[src/rtl/dmem_arbiter.sv]
// rtl/dmem_arbiter.sv - round-robin arbiter sharing one single-port data RAM between ports A and B
module dmem_arbiter #(
    parameter int AW     = 32,
    parameter int DW     = 32,
    parameter int RD_LAT = 1
) (
    input  logic          clk,
    input  logic          rst,
    input  logic          a_req,
    input  logic          a_we,
    input  logic [AW-1:0] a_addr,
    input  logic [DW-1:0] a_wdata,
    output logic          a_gnt,
    output logic          a_rvalid,
    output logic [DW-1:0] a_rdata,
    input  logic          b_req,
    input  logic          b_we,
    input  logic [AW-1:0] b_addr,
    input  logic [DW-1:0] b_wdata,
    output logic          b_gnt,
    output logic          b_rvalid,
    output logic [DW-1:0] b_rdata,
    output logic          mem_we,
    output logic [AW-1:0] mem_addr,
    output logic [DW-1:0] mem_wdata,
    input  logic [DW-1:0] mem_rdata
);

    typedef enum logic {IDLE, RD_WAIT} state_t;

    localparam logic [1:0] LAT = 2'(RD_LAT);

    state_t        state, state_nx;
    logic [1:0]    lat_cnt;
    logic          last_grant;  // 1 = B was granted last
    logic          owner;       // 1 = B owns the read in flight
    logic [AW-1:0] rd_addr;
    logic          grant_a, grant_b, rd_done;

    // Outputs are gated by rst so grants drop the moment reset asserts,
    // even though the request inputs are still live.
    always_comb begin
        state_nx  = state;
        grant_a   = 1'b0;
        grant_b   = 1'b0;
        rd_done   = 1'b0;
        mem_we    = 1'b0;
        mem_addr  = '0;
        mem_wdata = '0;
        a_rvalid  = 1'b0;
        a_rdata   = '0;
        b_rvalid  = 1'b0;
        b_rdata   = '0;
        if (rst) begin
            case (state)
                IDLE: begin
                    grant_a = a_req && (!b_req || last_grant);
                    grant_b = b_req && (!a_req || !last_grant);
                    if (grant_a) begin
                        mem_we    = a_we;
                        mem_addr  = a_addr;
                        mem_wdata = a_wdata;
                        if (!a_we) state_nx = RD_WAIT;
                    end else if (grant_b) begin
                        mem_we    = b_we;
                        mem_addr  = b_addr;
                        mem_wdata = b_wdata;
                        if (!b_we) state_nx = RD_WAIT;
                    end
                end
                RD_WAIT: begin
                    mem_addr = rd_addr;
                    if (lat_cnt == LAT) begin
                        rd_done  = 1'b1;
                        state_nx = IDLE;
                        if (owner) begin
                            b_rvalid = 1'b1;
                            b_rdata  = mem_rdata;
                        end else begin
                            a_rvalid = 1'b1;
                            a_rdata  = mem_rdata;
                        end
                    end
                end
                default: state_nx = IDLE;
            endcase
        end
        a_gnt = grant_a;
        b_gnt = grant_b;
    end

    always_ff @(posedge clk or negedge rst) begin
        if (!rst) begin
            state      <= IDLE;
            lat_cnt    <= 2'd0;
            last_grant <= 1'b1;
            owner      <= 1'b0;
            rd_addr    <= '0;
        end else begin
            state <= state_nx;
            if (grant_a || grant_b) begin
                last_grant <= grant_b;
                if (!mem_we) begin
                    lat_cnt <= 2'd1;
                    owner   <= grant_b;
                    rd_addr <= mem_addr;
                end
            end else if (state == RD_WAIT) begin
                lat_cnt <= rd_done ? 2'd0 : lat_cnt + 2'd1;
            end
        end
    end

    a_one_gnt: assert property (@(posedge clk) disable iff (!rst) !(a_gnt && b_gnt));
    a_one_rvalid: assert property (@(posedge clk) disable iff (!rst) !(a_rvalid && b_rvalid));
    a_we_gnt: assert property (@(posedge clk) disable iff (!rst) mem_we |-> (a_gnt || b_gnt));

endmodule

[config.mk]
export PLATFORM = asap7
export DESIGN_NAME = dmem_arbiter
export DESIGN_NICKNAME = d
export VERILOG_FILES = /design/src/rtl/dmem_arbiter.sv
export SDC_FILE = /design/constraint.sdc
export NUM_CORES = 1
export LEC_CHECK = 0
export BUFFER_PORTS_ARGS = -buffer_cell BUFx4_ASAP7_75t_R
export CORE_ASPECT_RATIO = 0.8
export CORE_MARGIN = 0.5
export CORE_UTILIZATION = 37
export CORNER = BC
export CTS_BUF_LIST = BUFx4_ASAP7_75t_R
export DETAILED_ROUTE_END_ITERATION = 7
export PLACE_DENSITY = 0.88
export SYNTH_ARGS = -nofsm -noshare
export SYNTH_HDL_FRONTEND = slang
export SYNTH_SLANG_ARGS = --single-unit
[constraint.sdc]
# times in ps, capacitances in fF
create_clock -name clk -period 190 [get_ports clk]
set_input_delay 0 -clock clk [delete_from_list [all_inputs] [get_ports clk]]
set_output_delay 0 -clock clk [all_outputs]
set_load 5 [all_outputs]
# After elaboration in Yosys (flattened, before gate mapping)
# Index checks and enable logic that the tools add are counted.
# word_totals
reg_bits,37
inputBits,166
out_inout_bits,133
word_cells,66
# op_classes
addsub,1
eq_ne,2
n_mux,45
bitwise,2
reduce_logical,11
# op_table
operator,n
$mux 32,15
$pmux 32 s2,1
$mux 1,24
$mux 2,4
$reduce_and 2->1,2
$logic_not 1->1,3
$logic_or 1x1->1,3
$add 2x1->2 const B,1
$eq 2x1->1 const B,1
$logic_and 1x1->1,2
$ne 2x2->1 const B,1
$not 1->1,2
$pmux 1 s2,1
$reduce_bool 2->1,1

# Logic depth before layout (Yosys ltp)
# Gate-level depths: netlist of the first run.
# logic_depth
word_depth,9
mapped_depth,7

# Worst setup path before layout of the first run
# OpenSTA, ideal clock, no wires.
# synth_path
kind,register to register
start,register state
end,register rd_addr[7]
setup_ps,14.7
t_arrival_ps,170.1
slack_ps,5.2
path_stages_with_launch,7
path_buffers,2
period_less_slack_ps,184.8
cell_sequence,DFFASRHQNx1 BUFx6f AND3x4 OA21x2 BUFx3 AO222x2 OA21x2
# synth_via
word_cells_on_any_way,12
# synth_lines
element,line_no,source
start: declaration,33,"state_t state, state_nx;"
start signal: assignment,100,state <= state_nx;
$not 1->1,n/a,
$pmux 32 s2 *,55,case (state)
$mux 32 *,54,if (rst) begin
via mem_addr[7],24,"output logic [AW-1:0] mem_addr,"
end signal: assignment,106,rd_addr <= mem_addr;
end: declaration,37,logic [AW-1:0] rd_addr;
# Mark *: on every way through the listed nets, which the timed path passes. The rest lies on a longest branch.
# A chain may end at the register's enable or synchronous reset.

# Worst setup path in the final report of the first run
# layout_path
start,register state
end,output port mem_addr[5]
# layout_via
elab_chain_len,3
# layout_rtl
element,line_no
$not 1->1,n/a
$pmux 32 s2 *,55
$mux 32 *,54
end: declaration,24
# Every way passes the cells marked *; elsewhere a longest branch is shown, timed or not.

==> impl_metrics.yaml, run 1 <==
setup_path:
  timing.critical_path.to_type: "output port"
  largest_fanout_of_any_net_on_the_critical_path: 11
  setup.worst_path.start_class: "flip-flop"
  critical_path.max_stage_delay_ps: 46
  worst-endpoint-required_ps: 190
  timing.critical_path.arrival_ps: 214
  crit_path_top_delay_cell: "DFFASRHQNx1_ASAP7_75t_R"
  critical-path-top-delay-family: "compound AO/OA/AOI/OAI gates"
  crit_top_cell: "BUFx6f_ASAP7_75t_R"
  critical_path_class: "reg2out"
  critPathBufInv: 3
  crit_chain: "BUFx3 > AND3x4 > OA21x2 > BUFx6f > AO222x2 > BUFx6f"
cells_and_area:
  layout-area-overhead-vs-synth_pct: 120.4
  mostFrequentLayoutCell: "BUFx4_ASAP7_75t_R"
  final_design_area_no_fill_um2: 94.13
  layout.cells.most_common_list: "BUFx4_ASAP7_75t_R, BUFx6f_ASAP7_75t_R, BUFx2_ASAP7_75t_R, INVx1_ASAP7_75t_R"
  drive_above_1_share_pct: 74.63
  n_fill_cell: 428
  share_of_the_core_filled_with_cells_in_the_final_layout_pct: 83.46
  diodes: 0
  num-nets-final: 918
sta:
  finalMaxSlewViolations: 0
  fin_crit_sh_pct: 112.8
  setup_violations: 137
  layout_setup_ws_ps: -24.23
  finalHoldViolCount: 0
  period_needed_ps: 214.2
  timing.fmax_mhz: 4668
  grt_setup_unrepaired: "yes"
  max_slew.worst_pin.slew_ps: 84.34
  worst_clock_skew_ps: 1.841
  max_slew_margin_pct: 73.64
grt:
  grt_pass1_vias: 5549
  maximum_number_of_pins_on_one_net_before_global_route_repair: 36
  grt.overflow.total: 0
  grt.m4_usage_pct: 7.050
  grt_most_used_layer: "M3"
  groute.usage.overall_pct: 15.43
  grt_pass1_wl_um: 2671
  grt.m2_usage_pct: 29.58
  grtUsagem3_pct: 31.24
floorplan:
  die_h_um: 10.61
  floorplan.initialDensity_pct: 37.87
  ioPinCount: 299
  dieArea_um2: 138.0
  total_number_of_placement_rows: 35
  floorplan.die.width_um: 13.01
  core_area_um2: 112.8
synthesis:
  post_synth_fa_ha_maj_area_fraction_pct: 0
  synth_top_cells_by_area: "DFFASRHQNx1_ASAP7_75t_R, AO222x2_ASAP7_75t_R, AND2x2_ASAP7_75t_R"
  ys_warn_count: 1
  post-synth-top-area-fraction_pct: 32.84
  syn-instance-count: 332
  synth_xor_xnor_area_share_pct: 0
  synth-simple-area-share_pct: 23.49
  ys_ff_latch: 37
  synth-main-ff-cell: "DFFASRHQNx1_ASAP7_75t_R"
  synth_top_cell_by_area: "DFFASRHQNx1_ASAP7_75t_R"
  post_synth_instance_area_um2: 42.71
  yosysUniqueCellTypes: 21
  main_combinational_cell_family_by_area_after_synthesis: "compound AO/OA/AOI/OAI gates"
  async_flop_share_pct: 100.0
  synth_compound_area_share_pct: 32.13
  synth_seq_area_share_pct: 32.84
  syn_area_per_cell_um2: 0.1286
cts:
  clk_transition_reported_paths_ps: 17
  cts_buffers: 5
  h_tree_depth_reported_by_cts: 2
  worst_skew_pair.late_latency_ps: 42
  clk_path_buf_depth: 2
  tritoncts: "done"
  clkSinkCount: 37
  cts_root_buf: "BUFx4_ASAP7_75t_R"
detailed_routing:
  routed_wirelength_um: 1978
  via_count: 5883
  dr.first_iter.drc_count: 132
  detailroute.wirelength.m4_um: 293
  route.layer.m2.wl_um: 581
  dr_wl_m3_um: 928
  detail_routed_net_length_per_standard_cell_um: 2.403
  detail-route-antenna-nets: 0
  number_of_drc_violations_after_detailed_routing: 0
  post_drt_via_cell_ratio: 7.148
  detailedRoute.firstPassIterationCount: 3
run_status:
  outcome: "complete, but fails checks"
  violations: "setup timing"
placed_design:
  dp_hpwl_um: 1224
  dpl_worst_slack_ps: 10.05
  gp_routability_congestion: 0.6264
  port_buffers: 298
  placedInstanceArea_um2: 75.58
pwr:
  power_mw: 2.948
  power.static_leakage_nw: 73.66
  p_per_area_nw_per_um2: 31320
  irDropWorstVdd_uv: 9334
job:
  max_cap_violations: 0
worst_hold_path:
  hold_path_class: "in2reg"
[power by group]
group | switching (mW) | total [mW] | internal [mW]
registers | 0.0612 | 0.592 | 0.531
clock network | 0.109 | 0.179 | 0.0699
logic | 0.977 | 2.18 | 1.20
total | 1.15 | 2.95 | 1.80
[through the flow]
stage,std cells,setup TNS [ps],hold slack (ps)
2_1_floorplan,368,0,-25.79
3_3_place_gp,716,0,5.502
3_5_place_dp,716,0,7.006
4_1_cts,806,-2266,0.3209
5_1_grt,823,-2653,3.181
6_report,823,-1962,4.312
[state kept, by name, summed over array words and instances (netlist names)]
register    flops
rd_addr        32
lat_cnt         2
last_grant      1
state           1
owner           1
[worst paths after layout]
kind	start	end	slack [ps]	cells past startpoint
max	state	mem_addr[5]	-24	6
min	a_req	last_grant	4	4
max reg2reg	state	lat_cnt[1]	-13	8
min reg2reg	lat_cnt[1]	lat_cnt[1]	53	2
max in group asynchronous	rst	last_grant	111	5
min in group asynchronous	rst	state	13	5
[kinds of logic (layout without fill, tap and decap cells)]
kind of cell	after synthesis	after routing
simple gates	112	112
compound gates	106	106
buf+inv	76	461
flops	37	37
other cells	1	37
[layout make-up]
cell class / count / area (um^2) / area share (%)
repair buffers: 413 / 47.98 / 50.98
multi-input cells: 218 / 25.98 / 27.60
flip-flops and latches: 37 / 14.03 / 14.90
well taps: 70 / 2.041 / 2.169
inverters: 40 / 1.764 / 1.874
tie cells: 37 / 1.618 / 1.719
clock buffers: 5 / 0.5103 / 0.5421
clock inverters: 3 / 0.2041 / 0.2169
[Yosys cell counts (3+ instances only)]
master                   instances
BUFx3_ASAP7_75t_R                5
OA21x2_ASAP7_75t_R              33
NOR2x1_ASAP7_75t_R               5
BUFx2_ASAP7_75t_R               25
INVx1_ASAP7_75t_R               40
AO21x1_ASAP7_75t_R               3
OR3x1_ASAP7_75t_R               32
NAND2x1_ASAP7_75t_R              3
AND2x2_ASAP7_75t_R              65
AO222x2_ASAP7_75t_R             33
DFFASRHQNx1_ASAP7_75t_R         37
BUFx6f_ASAP7_75t_R               6
AO32x1_ASAP7_75t_R              34
[tightest hold or removal path: cells and delay by family]
family,cells,cell delay (ps)
buffers and inverters,2,29
and+or+nand+nor,2,29
[metal layers]
metal	vias up	part of all wire, %
M2	2967	29
M3	666	47
M5	0	8.8
M7	-	0
M4	212	15
M6	0	0
M1	2038	-
[repair_timing]
| item | CTS | global route |
|---|---|---|
| resized for setup | 154 | 198 |
| pin swaps | 9 | 36 |
| setup buffers | 14 | 9 |
| cloned | 8 | 8 |
| endpoints found under the setup margin | 132 | 165 |
| hold buffers | 60 | 0 |
| hold endpoints to repair | 66 | 0 |
Note: power is estimated with default switching activity, not from simulation.
==> run 2, diff against run 1 <==
- SKIP_LAST_GASP: default -> 1
==> run 2 against run 1 <==
- worst setup slack improved by 0.073 ps
- core utilization fell by 1.9 points
- total power shrank 1.1%
- the run still ends with setup timing unresolved
- clock skew grew 0.69 ps
- largest cell class unchanged
- first-iteration DRC count rose by 8.3%
- routed wire length decreased by 0.20%
- critical path depth did not move
==> impl_metrics.yaml, run 2 (synthesized netlist as in run 1, its figures left out) <==
setup_path:
  critical-path-top-delay-family: "compound AO/OA/AOI/OAI gates"
  worst-endpoint-required_ps: 190
  critical_path_class: "reg2out"
  timing.critical_path.arrival_ps: 214
  timing.critical_path.to_type: "output port"
  critical_path.max_stage_delay_ps: 45
  largest_fanout_of_any_net_on_the_critical_path: 8
  crit_path_top_delay_cell: "DFFASRHQNx1_ASAP7_75t_R"
  critPathBufInv: 3
  setup.worst_path.start_class: "flip-flop"
  crit_chain: "BUFx3 > AND3x4 > OA21x2 > BUFx4f > AO222x2 > BUFx6f"
  worst-r2r-setup-slack_ps: -12
pwr:
  intPower_mw: 1.774
  irDropWorstVdd_uv: 9541
  p_sw_mw: 1.141
  comb_power_share_pct: 73.5
  p_clk_share_pct: 6.2
  p_per_area_nw_per_um2: 31710
  share_of_total_power_consumed_by_net_switching_pct: 39.15
  sequentialPowerShare_pct: 20.3
  power.static_leakage_nw: 69.44
floorplan:
  dieArea_um2: 138.0
  die_h_um: 10.61
  core_area_um2: 112.8
  floorplan.initialDensity_pct: 37.87
  total_number_of_placement_rows: 35
  ioPinCount: 299
  floorplan.die.width_um: 13.01
sta:
  grt_setup_unrepaired: "yes"
  worst_clock_skew_ps: 2.531
  max_slew_margin_pct: 75.05
  setup_total_negative_slack_ps: -2188
  setup_violations: 141
  layout_setup_ws_ps: -24.16
  period_needed_ps: 214.2
  finalHoldViolCount: 0
  timing.fmax_mhz: 4669
  fin_crit_sh_pct: 112.7
  finalMaxSlewViolations: 0
  max_slew.worst_pin.slew_ps: 79.84
detailed_routing:
  route.layer.m2.wl_um: 555
  detail-route-antenna-nets: 0
  via_count: 5916
  dr.first_iter.drc_count: 143
  dr_wl_m3_um: 962
  detailedRoute.firstPassIterationCount: 4
  detail_routed_net_length_per_standard_cell_um: 2.393
  post_drt_via_cell_ratio: 7.171
  number_of_drc_violations_after_detailed_routing: 0
  detailroute.wirelength.m4_um: 311
  routed_wirelength_um: 1974
placed_design:
  placedCellCount: 716
  dp_hpwl_um: 1224
  gp_routability_congestion: 0.6264
  port_buffers: 298
cells_and_area:
  mostFrequentLayoutCell: "BUFx4_ASAP7_75t_R"
  share_of_the_core_filled_with_cells_in_the_final_layout_pct: 81.53
  largest_register_ffs: 32
  layout-area-overhead-vs-synth_pct: 115.3
  drive_above_1_share_pct: 74.57
  num-nets-final: 920
  top_regs: "rd_addr: 32 flops, lat_cnt: 2 flops"
  final_cell_count_no_fill: 825
  diodes: 0
  n_fill_cell: 439
  layout.cells.most_common_list: "BUFx4_ASAP7_75t_R, BUFx6f_ASAP7_75t_R, BUFx2_ASAP7_75t_R, AND2x2_ASAP7_75t_R, INVx1_ASAP7_75t_R"
  registers.top_by_ff_count: "rd_addr"
grt:
  maximum_number_of_pins_on_one_net_before_global_route_repair: 36
  groute.usage.overall_pct: 15.31
  grt_pass1_vias: 5516
  grt_pass1_wl_um: 2672
  grt.overflow.total: 0
cts:
  worst_skew_pair.late_latency_ps: 42
  tritoncts: "done"
  clk_path_buf_depth: 2
  h_tree_depth_reported_by_cts: 2
  cts_root_buf: "BUFx4_ASAP7_75t_R"
  cts_buffers: 5
  clk_transition_reported_paths_ps: 18
  clkSinkCount: 37
run_status:
  violations: "setup timing"
  outcome: "complete, but fails checks"
worst_hold_path:
  hold_path_class: "in2reg"
job:
  max_cap_violations: 0
## run 2: tightest hold or removal path, stage by stage
cell and delay, ps:
BUFx2_ASAP7_75t_R 10, BUFx4_ASAP7_75t_R 19, AND4x1_ASAP7_75t_R 22, NOR2x1_ASAP7_75t_R 7
## run 2: through the flow
stage	hold WS, ps	cell area (um^2)	setup slack, ps	power (mW)
2_1_floorplan	-25.79	44.28	5.178	1.775
3_3_place_gp	5.502	75.58	14.32	2.278
3_5_place_dp	7.006	75.58	10.05	2.298
4_1_cts	3.248	86.18	-20.06	2.719
5_1_grt	2.361	91.94	-29.03	2.973
6_report	3.236	91.94	-24.16	2.916
## run 2: power by group through the flow
stage          Sequential [mW]  Clock (mW)  Combinational, mW
2_1_floorplan            0.592           0               1.18
3_3_place_gp             0.599           0               1.68
3_5_place_dp             0.602           0               1.70
4_1_cts                  0.592       0.175               1.95
5_1_grt                  0.597       0.186               2.19
6_report                 0.592       0.180               2.14
## run 2: cell type report
type	instances	area, um^2	share of cell area (%)
repair buffers	415	46.42	50.49
multi-input cells	218	25.35	27.58
flip-flops and latches	37	14.03	15.26
well taps	70	2.041	2.220
inverters	40	1.764	1.919
tie cells	37	1.618	1.760
clock buffers	5	0.5103	0.5550
clock inverters	3	0.2041	0.2220
## run 2: metal layers
metal  vias to the layer above  GRT usage [%]  share of wire, %
M5                           0          5.657               7.3
M4                         208          6.814                16
M1                        2042              -                 -
M7                           -              0                 0
M3                         689          32.06                49
M2                        2977          30.19                28
M6                           0              0                 0
## run 2: worst paths after layout
path	to	from	depth (start not counted)
max	mem_addr[15]	state	6
min	last_grant	a_req	4
max reg2reg	lat_cnt[1]	last_grant	8
min reg2reg	lat_cnt[1]	lat_cnt[1]	2
max in group asynchronous	last_grant	rst	5
min in group asynchronous	state	rst	5
## run 2: timing repair
item                                    4_1_cts  5_1_grt
setup buffers                                14       11
pin swaps                                     9       32
hold buffers                                 61        0
cloned                                        8        8
hold endpoints to repair                     66        0
endpoints found under the setup margin      132      164
gates resized for setup                     153      115
